### config.mk
export PLATFORM = asap7
export DESIGN_NAME = i2c_target_sync_flat
export DESIGN_NICKNAME = d
export VERILOG_FILES = /design/src/rtl/i2c_pkg.sv /design/src/rtl/i2c_target_sync_if.sv /design/src/rtl/i2c_bus_sync.sv /design/src/rtl/i2c_target_sync.sv /design/src/flat_wrapper.sv
export SDC_FILE = /design/constraint.sdc
export NUM_CORES = 1
export LEC_CHECK = 0
export BUFFER_PORTS_ARGS = -buffer_cell BUFx4_ASAP7_75t_R
export CORE_ASPECT_RATIO = 1.5
export CORE_MARGIN = 1
export CORE_UTILIZATION = 50
export CORNER = BC
export CTS_BUF_LIST = BUFx16f_ASAP7_75t_R
export DETAILED_ROUTE_END_ITERATION = 7
export PLACE_DENSITY_LB_ADDON = 0.15
export SETUP_SLACK_MARGIN = 2.0
export SLEW_MARGIN = 20
export SYNTH_ARGS = -nofsm -noshare
export SYNTH_HDL_FRONTEND = slang
export SYNTH_SLANG_ARGS = --single-unit
### constraint.sdc
# times in ps, capacitances in fF
create_clock -name clk -period 210 [get_ports clk]
set_input_delay 42 -clock clk [delete_from_list [all_inputs] [get_ports clk]]
set_output_delay 42 -clock clk [all_outputs]
set_load 2 [all_outputs]
### src/rtl/i2c_pkg.sv
// rtl/i2c_pkg.sv - shared state encoding and bus constants for the I2C target
package i2c_pkg;

  typedef enum logic [3:0] {
    ST_IDLE,
    ST_DEV_ADDR,
    ST_DEV_ACK,
    ST_REG_ADDR,
    ST_REG_ACK,
    ST_WR_DATA,
    ST_WR_ACK,
    ST_RD_DATA,
    ST_RD_ACK,
    ST_WAIT_STOP
  } i2c_tgt_state_t;

  localparam logic I2C_WR   = 1'b0;
  localparam logic I2C_RD   = 1'b1;
  localparam logic I2C_ACK  = 1'b0;
  localparam logic I2C_NACK = 1'b1;

  function automatic logic [7:0] addr_inc(input logic [7:0] a);
    return a + 8'd1;
  endfunction

endpackage

### src/rtl/i2c_target_sync_if.sv
// rtl/i2c_target_sync_if.sv - register port between the I2C target and a local register file
interface i2c_target_sync_if;
  logic [7:0] reg_addr;
  logic [7:0] reg_wdata;
  logic       reg_wr_en;
  logic       reg_rd_en;
  logic [7:0] reg_rdata;

  modport master (
    output reg_addr, reg_wdata, reg_wr_en, reg_rd_en,
    input  reg_rdata
  );

  modport slave (
    input  reg_addr, reg_wdata, reg_wr_en, reg_rd_en,
    output reg_rdata
  );
endinterface

### src/rtl/i2c_bus_sync.sv
// rtl/i2c_bus_sync.sv - SCL/SDA synchronizers with edge, START and STOP pulses
module i2c_bus_sync #(
  parameter int SYNC_STAGES = 2
) (
  input  logic clk,
  input  logic scl_i,
  input  logic sda_i,
  output logic sda_s_o,
  output logic scl_rise_o,
  output logic scl_fall_o,
  output logic start_o,
  output logic stop_o
);

  logic [SYNC_STAGES-1:0] scl_sync_q;
  logic [SYNC_STAGES-1:0] sda_sync_q;
  logic                   scl_prev_q;
  logic                   sda_prev_q;
  logic                   scl_s;
  logic                   sda_s;

  // Left unreset on purpose: they only track the bus, and resetting them could fake a START.
  always_ff @(posedge clk) begin
    scl_sync_q <= {scl_sync_q[SYNC_STAGES-2:0], scl_i};
    sda_sync_q <= {sda_sync_q[SYNC_STAGES-2:0], sda_i};
    scl_prev_q <= scl_s;
    sda_prev_q <= sda_s;
  end

  assign scl_s      = scl_sync_q[SYNC_STAGES-1];
  assign sda_s      = sda_sync_q[SYNC_STAGES-1];
  assign sda_s_o    = sda_s;
  assign scl_rise_o = scl_s & ~scl_prev_q;
  assign scl_fall_o = ~scl_s & scl_prev_q;
  assign start_o    = scl_s & scl_prev_q & sda_prev_q & ~sda_s;
  assign stop_o     = scl_s & scl_prev_q & ~sda_prev_q & sda_s;

endmodule

### src/rtl/i2c_target_sync.sv
// rtl/i2c_target_sync.sv - clock-synchronous I2C target exposing a simple register port
module i2c_target_sync
  import i2c_pkg::*;
#(
  parameter logic [6:0] DEV_ADDR    = 7'h50,
  parameter int         SYNC_STAGES = 2
) (
  input  logic                      clk,
  input  logic                      rst,
  input  logic                      scl_i,
  input  logic                      sda_i,
  output logic                      sda_o,
  output logic                      busy,
  output logic                      txn_done,
  i2c_target_sync_if.master         rif
);

  logic sda_s, scl_rise, scl_fall, start_det, stop_det;

  i2c_bus_sync #(.SYNC_STAGES(SYNC_STAGES)) u_sync (
    .clk        (clk),
    .scl_i      (scl_i),
    .sda_i      (sda_i),
    .sda_s_o    (sda_s),
    .scl_rise_o (scl_rise),
    .scl_fall_o (scl_fall),
    .start_o    (start_det),
    .stop_o     (stop_det)
  );

  i2c_tgt_state_t state_q, state_d;
  logic [3:0] cnt_q, cnt_d;
  logic [7:0] rx_q, rx_d, tx_q, tx_d, addr_q, addr_d, wdata_q, wdata_d;
  logic       sda_q, sda_d, wr_en_q, wr_en_d, rd_en_q, rd_en_d;
  logic       busy_q, busy_d, done_q, done_d, rw_q, rw_d, load_q, load_d;

  always_comb begin
    state_d = state_q;
    cnt_d   = cnt_q;
    rx_d    = rx_q;
    tx_d    = tx_q;
    sda_d   = sda_q;
    addr_d  = addr_q;
    wdata_d = wdata_q;
    wr_en_d = 1'b0;
    rd_en_d = 1'b0;
    busy_d  = busy_q;
    done_d  = 1'b0;
    rw_d    = rw_q;
    load_d  = 1'b0;
    // Read data arrives one clk after the strobe; the next SCL fall is many clks away.
    if (load_q) tx_d = rif.reg_rdata;
    if (stop_det) begin
      state_d = ST_IDLE;
      sda_d   = 1'b1;
      done_d  = busy_q;
      busy_d  = 1'b0;
    end else if (start_det) begin
      state_d = ST_DEV_ADDR;
      cnt_d   = 4'd0;
      sda_d   = 1'b1;
    end else if (scl_rise) begin
      case (state_q)
        ST_DEV_ADDR, ST_REG_ADDR, ST_WR_DATA: begin
          if (cnt_q < 4'd8) begin
            rx_d  = {rx_q[6:0], sda_s};
            cnt_d = cnt_q + 4'd1;
            if (state_q == ST_WR_DATA && cnt_q == 4'd7) begin
              wdata_d = rx_d;
              wr_en_d = 1'b1;
            end
          end
        end
        ST_REG_ACK: begin
          if (rw_q == I2C_RD) begin
            rd_en_d = 1'b1;
            load_d  = 1'b1;
          end
        end
        ST_RD_ACK: begin
          if (sda_s == I2C_ACK) begin
            addr_d  = addr_inc(addr_q);
            rd_en_d = 1'b1;
            load_d  = 1'b1;
          end else begin
            state_d = ST_WAIT_STOP;
          end
        end
        default: ;
      endcase
    end else if (scl_fall) begin
      // Falls end one bit cell and start the next, so all SDA drive changes happen here.
      case (state_q)
        ST_DEV_ADDR: begin
          if (cnt_q == 4'd8) begin
            if (rx_q[7:1] == DEV_ADDR) begin
              state_d = ST_DEV_ACK;
              sda_d   = I2C_ACK;
              busy_d  = 1'b1;
              rw_d    = rx_q[0];
            end else begin
              state_d = ST_WAIT_STOP;
            end
          end
        end
        ST_DEV_ACK: begin
          state_d = ST_REG_ADDR;
          sda_d   = 1'b1;
          cnt_d   = 4'd0;
        end
        ST_REG_ADDR: begin
          if (cnt_q == 4'd8) begin
            state_d = ST_REG_ACK;
            addr_d  = rx_q;
            sda_d   = I2C_ACK;
          end
        end
        ST_WR_DATA: begin
          if (cnt_q == 4'd8) begin
            state_d = ST_WR_ACK;
            sda_d   = I2C_ACK;
          end
        end
        ST_WR_ACK: begin
          state_d = ST_WR_DATA;
          sda_d   = 1'b1;
          addr_d  = addr_inc(addr_q);
          cnt_d   = 4'd0;
        end
        ST_REG_ACK, ST_RD_ACK: begin
          if (state_q == ST_REG_ACK && rw_q == I2C_WR) begin
            state_d = ST_WR_DATA;
            sda_d   = 1'b1;
            cnt_d   = 4'd0;
          end else begin
            state_d = ST_RD_DATA;
            sda_d   = tx_q[7];
            tx_d    = {tx_q[6:0], 1'b1};
            cnt_d   = 4'd1;
          end
        end
        ST_RD_DATA: begin
          if (cnt_q == 4'd8) begin
            state_d = ST_RD_ACK;
            sda_d   = 1'b1;
          end else begin
            sda_d   = tx_q[7];
            tx_d    = {tx_q[6:0], 1'b1};
            cnt_d   = cnt_q + 4'd1;
          end
        end
        default: sda_d = 1'b1;
      endcase
    end
  end

  always_ff @(posedge clk) begin
    if (rst) begin
      state_q <= ST_IDLE;
      cnt_q   <= 4'd0;
      rx_q    <= 8'd0;
      tx_q    <= 8'd0;
      sda_q   <= 1'b1;
      addr_q  <= 8'd0;
      wdata_q <= 8'd0;
      wr_en_q <= 1'b0;
      rd_en_q <= 1'b0;
      busy_q  <= 1'b0;
      done_q  <= 1'b0;
      rw_q    <= 1'b0;
      load_q  <= 1'b0;
    end else begin
      state_q <= state_d;
      cnt_q   <= cnt_d;
      rx_q    <= rx_d;
      tx_q    <= tx_d;
      sda_q   <= sda_d;
      addr_q  <= addr_d;
      wdata_q <= wdata_d;
      wr_en_q <= wr_en_d;
      rd_en_q <= rd_en_d;
      busy_q  <= busy_d;
      done_q  <= done_d;
      rw_q    <= rw_d;
      load_q  <= load_d;
    end
  end

  assign sda_o         = sda_q;
  assign busy          = busy_q;
  assign txn_done      = done_q;
  assign rif.reg_addr  = addr_q;
  assign rif.reg_wdata = wdata_q;
  assign rif.reg_wr_en = wr_en_q;
  assign rif.reg_rd_en = rd_en_q;

endmodule

### src/flat_wrapper.sv
// flat-port wrapper written by rule: the top's interface ports become plain ports
module i2c_target_sync_flat import i2c_pkg::*;
#(
  parameter logic [6:0] DEV_ADDR    = 7'h50,
  parameter int         SYNC_STAGES = 2
)
  (clk, rst, scl_i, sda_i, sda_o, busy, txn_done, rif_reg_addr, rif_reg_wdata, rif_reg_wr_en, rif_reg_rd_en, rif_reg_rdata);
  i2c_target_sync_if rif_i ();
  input  logic clk;
  input  logic rst;
  input  logic scl_i;
  input  logic sda_i;
  output logic sda_o;
  output logic busy;
  output logic txn_done;
  output wire logic [$bits(rif_i.reg_addr)-1:0] rif_reg_addr;
  output wire logic [$bits(rif_i.reg_wdata)-1:0] rif_reg_wdata;
  output wire logic [$bits(rif_i.reg_wr_en)-1:0] rif_reg_wr_en;
  output wire logic [$bits(rif_i.reg_rd_en)-1:0] rif_reg_rd_en;
  input wire logic [$bits(rif_i.reg_rdata)-1:0] rif_reg_rdata;
  assign rif_reg_addr = rif_i.reg_addr;
  assign rif_reg_wdata = rif_i.reg_wdata;
  assign rif_reg_wr_en = rif_i.reg_wr_en;
  assign rif_reg_rd_en = rif_i.reg_rd_en;
  assign rif_i.reg_rdata = rif_reg_rdata;
  i2c_target_sync #(.DEV_ADDR(DEV_ADDR), .SYNC_STAGES(SYNC_STAGES)) u_core (.clk(clk), .rst(rst), .scl_i(scl_i), .sda_i(sda_i), .sda_o(sda_o), .busy(busy), .txn_done(txn_done), .rif(rif_i));
endmodule
==> flow_metrics.env <==
export IMPL_htree_levels=2
export IMPL_utilization_pct=62.5
export IMPL_first_global_vias=3047
export IMPL_wl_m2_um=276
export IMPL_setup_violations=0
export IMPL_via_per_inst=6.67
export IMPL_worstSetupPathType="flip-flop to flip-flop"
export IMPL_cts_path_max_buffers=2
export IMPL_wl_m4_um=49
export IMPL_die_area_um2=125
export IMPL_whs_ps=12.6
export IMPL_final_area_um2=51.2
export IMPL_reg2reg_slack_ps=3
export IMPL_ys_ff_latch=52
export IMPL_startpoint_type="flip-flop"
export IMPL_overflow=0
export IMPL_yosys_warnings=1
export IMPL_hold_depth=1
export IMPL_slew_viol_final=0
export IMPL_worstRegToRegCells=6
export IMPL_worstMarginPinSlew_ps=78.9
export IMPL_io_pins=33
export IMPL_final_cell_mix="DFFHQNx1 (51), INVx1 (43), NAND2x1 (41), OA211x2 (33)"
export IMPL_cp_data_required_time_ps=239
export IMPL_status="complete, no violations"
export IMPL_finClkSkew_ps=2.85
export IMPL_core_area_um2=81.9
export IMPL_layout_setup_ws_ps=2.92
export IMPL_drc_errors=0
export IMPL_reg2reg_to="u_core.cnt_q[0]"
export IMPL_cts_made_buffers=5
export IMPL_avgSynthCellArea_um2=0.122
export IMPL_synth_cell_types=32
export IMPL_final_antenna_net_count=0
export IMPL_die_h_um=13.2
export IMPL_syn_num_nets=355
export IMPL_min_path_type="input pin to flip-flop"
export IMPL_rsz0062_at_grt="false"
export IMPL_die_w_um=9.46
export IMPL_gp_congestion=0.551
export IMPL_grt_pass1_wl_um=1360
export IMPL_fillers=462
export IMPL_crit_arrival_ps=236
export IMPL_syn_area_um2=41.7
export IMPL_dpl_instance_area_um2=49.0
export IMPL_final_common_cell="DFFHQNx1"
export IMPL_antenna_cells=0
export IMPL_clock_sinks=52
export IMPL_fin_crit_sh_pct=98.6
export IMPL_power_leakage_nw=37.4
export IMPL_grt_max_degree=38
export IMPL_path_clk_slew_ps=11
export IMPL_grt_util_all_layers_pct=8.35
export IMPL_row_count=41
export IMPL_routed_wl_um=840
export IMPL_period_needed_ps=207
export IMPL_drive_above_1_share_pct=36.2
export IMPL_peakVddDrop_uv=5500
export IMPL_hpwl_um=630
export IMPL_dp_slack_ps=-1.37
export IMPL_dr_first_iter_drc_count=86
export IMPL_port_buffers=32
export IMPL_routed_top_layer="M5"
export IMPL_timing_rr_start="u_core.u_sync.scl_prev_q"
export IMPL_maxCapViolCount=0
export IMPL_syn2layout_area_growth_pct=22.8
export IMPL_max_slew_margin_rel_pct=75.3
export IMPL_cp_end_kind="flip-flop"
export IMPL_min_to="u_core.u_sync.sda_sync_q[0]"
export IMPL_cts_tree="done"
export IMPL_synth_cells=343
export IMPL_firstDrtPassIters=4
export IMPL_vias=3222
export IMPL_hold_buffers=0
export IMPL_clockRootBuffer="BUFx16f"
export IMPL_yosysSeqAreaShare_pct=36.4
export IMPL_finalHoldViolCount=0
export IMPL_m3_length_um=493
export IMPL_crit_fanout=7
export IMPL_initial_core_util_pct=50.9
export IMPL_clock_latency_ps=34
export IMPL_max_freq_mhz=4830
export IMPL_hp_start="sda_i"
export IMPL_nets=412
export IMPL_powerDensity_nw_per_um2=16900
export IMPL_detail_route_wl_per_cell_um=1.74
==> Yosys cell counts <==
cell type	count	area (um2)
OA211x2	33	3.85
AND4x1	4	0.408
XNOR2x1	1	0.175
AO21x1	27	2.36
OR4x1	7	0.714
INVx5	1	0.102
AO32x1	9	1.05
AND3x1	21	1.84
NOR2x1	14	1.22
AND5x1	3	0.350
BUFx6f	3	0.437
BUFx4f	1	0.117
DFFHQNx1	52	15.2
AO21x2	1	0.102
BUFx3	4	0.350
OA21x2	13	1.33
OAI21x1	12	1.40
AND2x2	8	0.700
NAND2x1	41	3.59
BUFx2	14	1.02
OA31x2	1	0.219
AND2x4	1	0.146
OR5x1	1	0.117
OR3x1	10	0.875
AOI221x1	2	0.408
NAND3x1	1	0.160
AOI211x1	2	0.350
OR2x2	1	0.0875
INVx1	43	1.88
AO221x1	1	0.146
AOI21x1	7	0.816
INVx2	4	0.233
==> state kept, by name, summed over array words and instances, names as in the netlist <==
signal and cells:
u_core.rif.reg_addr 8, u_core.rif.reg_wdata 8, u_core.rx_q 8, u_core.tx_q 8, u_core.cnt_q 4, u_core.state_q 4, u_core.u_sync.scl_sync_q 2, u_core.u_sync.sda_sync_q 2
u_core.busy 1, u_core.rif.reg_rd_en 1, u_core.rif.reg_wr_en 1, u_core.rw_q 1, u_core.sda_o 1, u_core.txn_done 1, u_core.u_sync.scl_prev_q 1, u_core.u_sync.sda_prev_q 1
==> power by group <==
group	internal, mW	switching (mW)	total (mW)
clock	0.225	0.153	0.378
combinational	0.0487	0.0493	0.0980
sequential	0.384	0.00754	0.391
total	0.658	0.210	0.868
==> repair_timing <==
action,CTS,global route
endpoints found under the setup margin,0,16
resized for setup,0,2
setup buffers,0,3
==> per-stage QoR <==
step                std cells  setup TNS [ps]  total power, mW
floorplan                 343           -59.1            0.472
global placement          471               0            0.497
detailed placement        471           -2.89            0.497
CTS                       479               0            0.869
global route              483               0            0.884
finish                    483               0            0.868
==> area by class of cell <==
class / instances / area [um2] / area share, %
Clock buffer: 5 / 1.60 / 3.13
Clock inverter: 3 / 0.233 / 0.455
Inverter: 48 / 2.23 / 4.36
Multi-Input combinational cell: 222 / 22.5 / 44.0
Sequential cell: 52 / 15.2 / 29.6
Tap cell: 82 / 2.39 / 4.67
Timing Repair Buffer: 71 / 7.06 / 13.8
==> critical path, cell delays in order (launching register included) <==
cell and delay, ps:
DFFHQNx1 53, INVx1 21, OR3x1 29, AO21x2 21, AO32x1 32, AO21x1 22
OA211x2 22
==> how the worst max path moves through the flow <==
stage / cells after the start / slack, ps / from / endpoint
floorplan: 8 / -8 / u_core.state_q[0] / u_core.rif.reg_addr[7]
global placement: 7 / 0.1 / u_core.state_q[2] / u_core.state_q[1]
detailed placement: 7 / -1 / u_core.state_q[2] / u_core.state_q[1]
CTS: 6 / 3 / u_core.state_q[0] / u_core.cnt_q[0]
global route: 7 / 1 / u_core.state_q[2] / u_core.state_q[1]
finish: 6 / 3 / u_core.u_sync.scl_prev_q / u_core.cnt_q[0]
==> layer usage <==
metal | vias up | GRT usage [%]
M1 | 1306 | -
M2 | 1728 | 15.4
M3 | 155 | 19.9
M4 | 33 | 2.16
M5 | 0 | 2.51
M6 | 0 | 0
M7 | - | 0
==> kinds of logic after synthesis <==
family / share of synthesized area [%]
buf+inv: 9.93
simple gates: 24.5
compound gates: 28.8
xor+xnor: 0.419
flops: 36.4
Power figures use the tool's default switching activity.
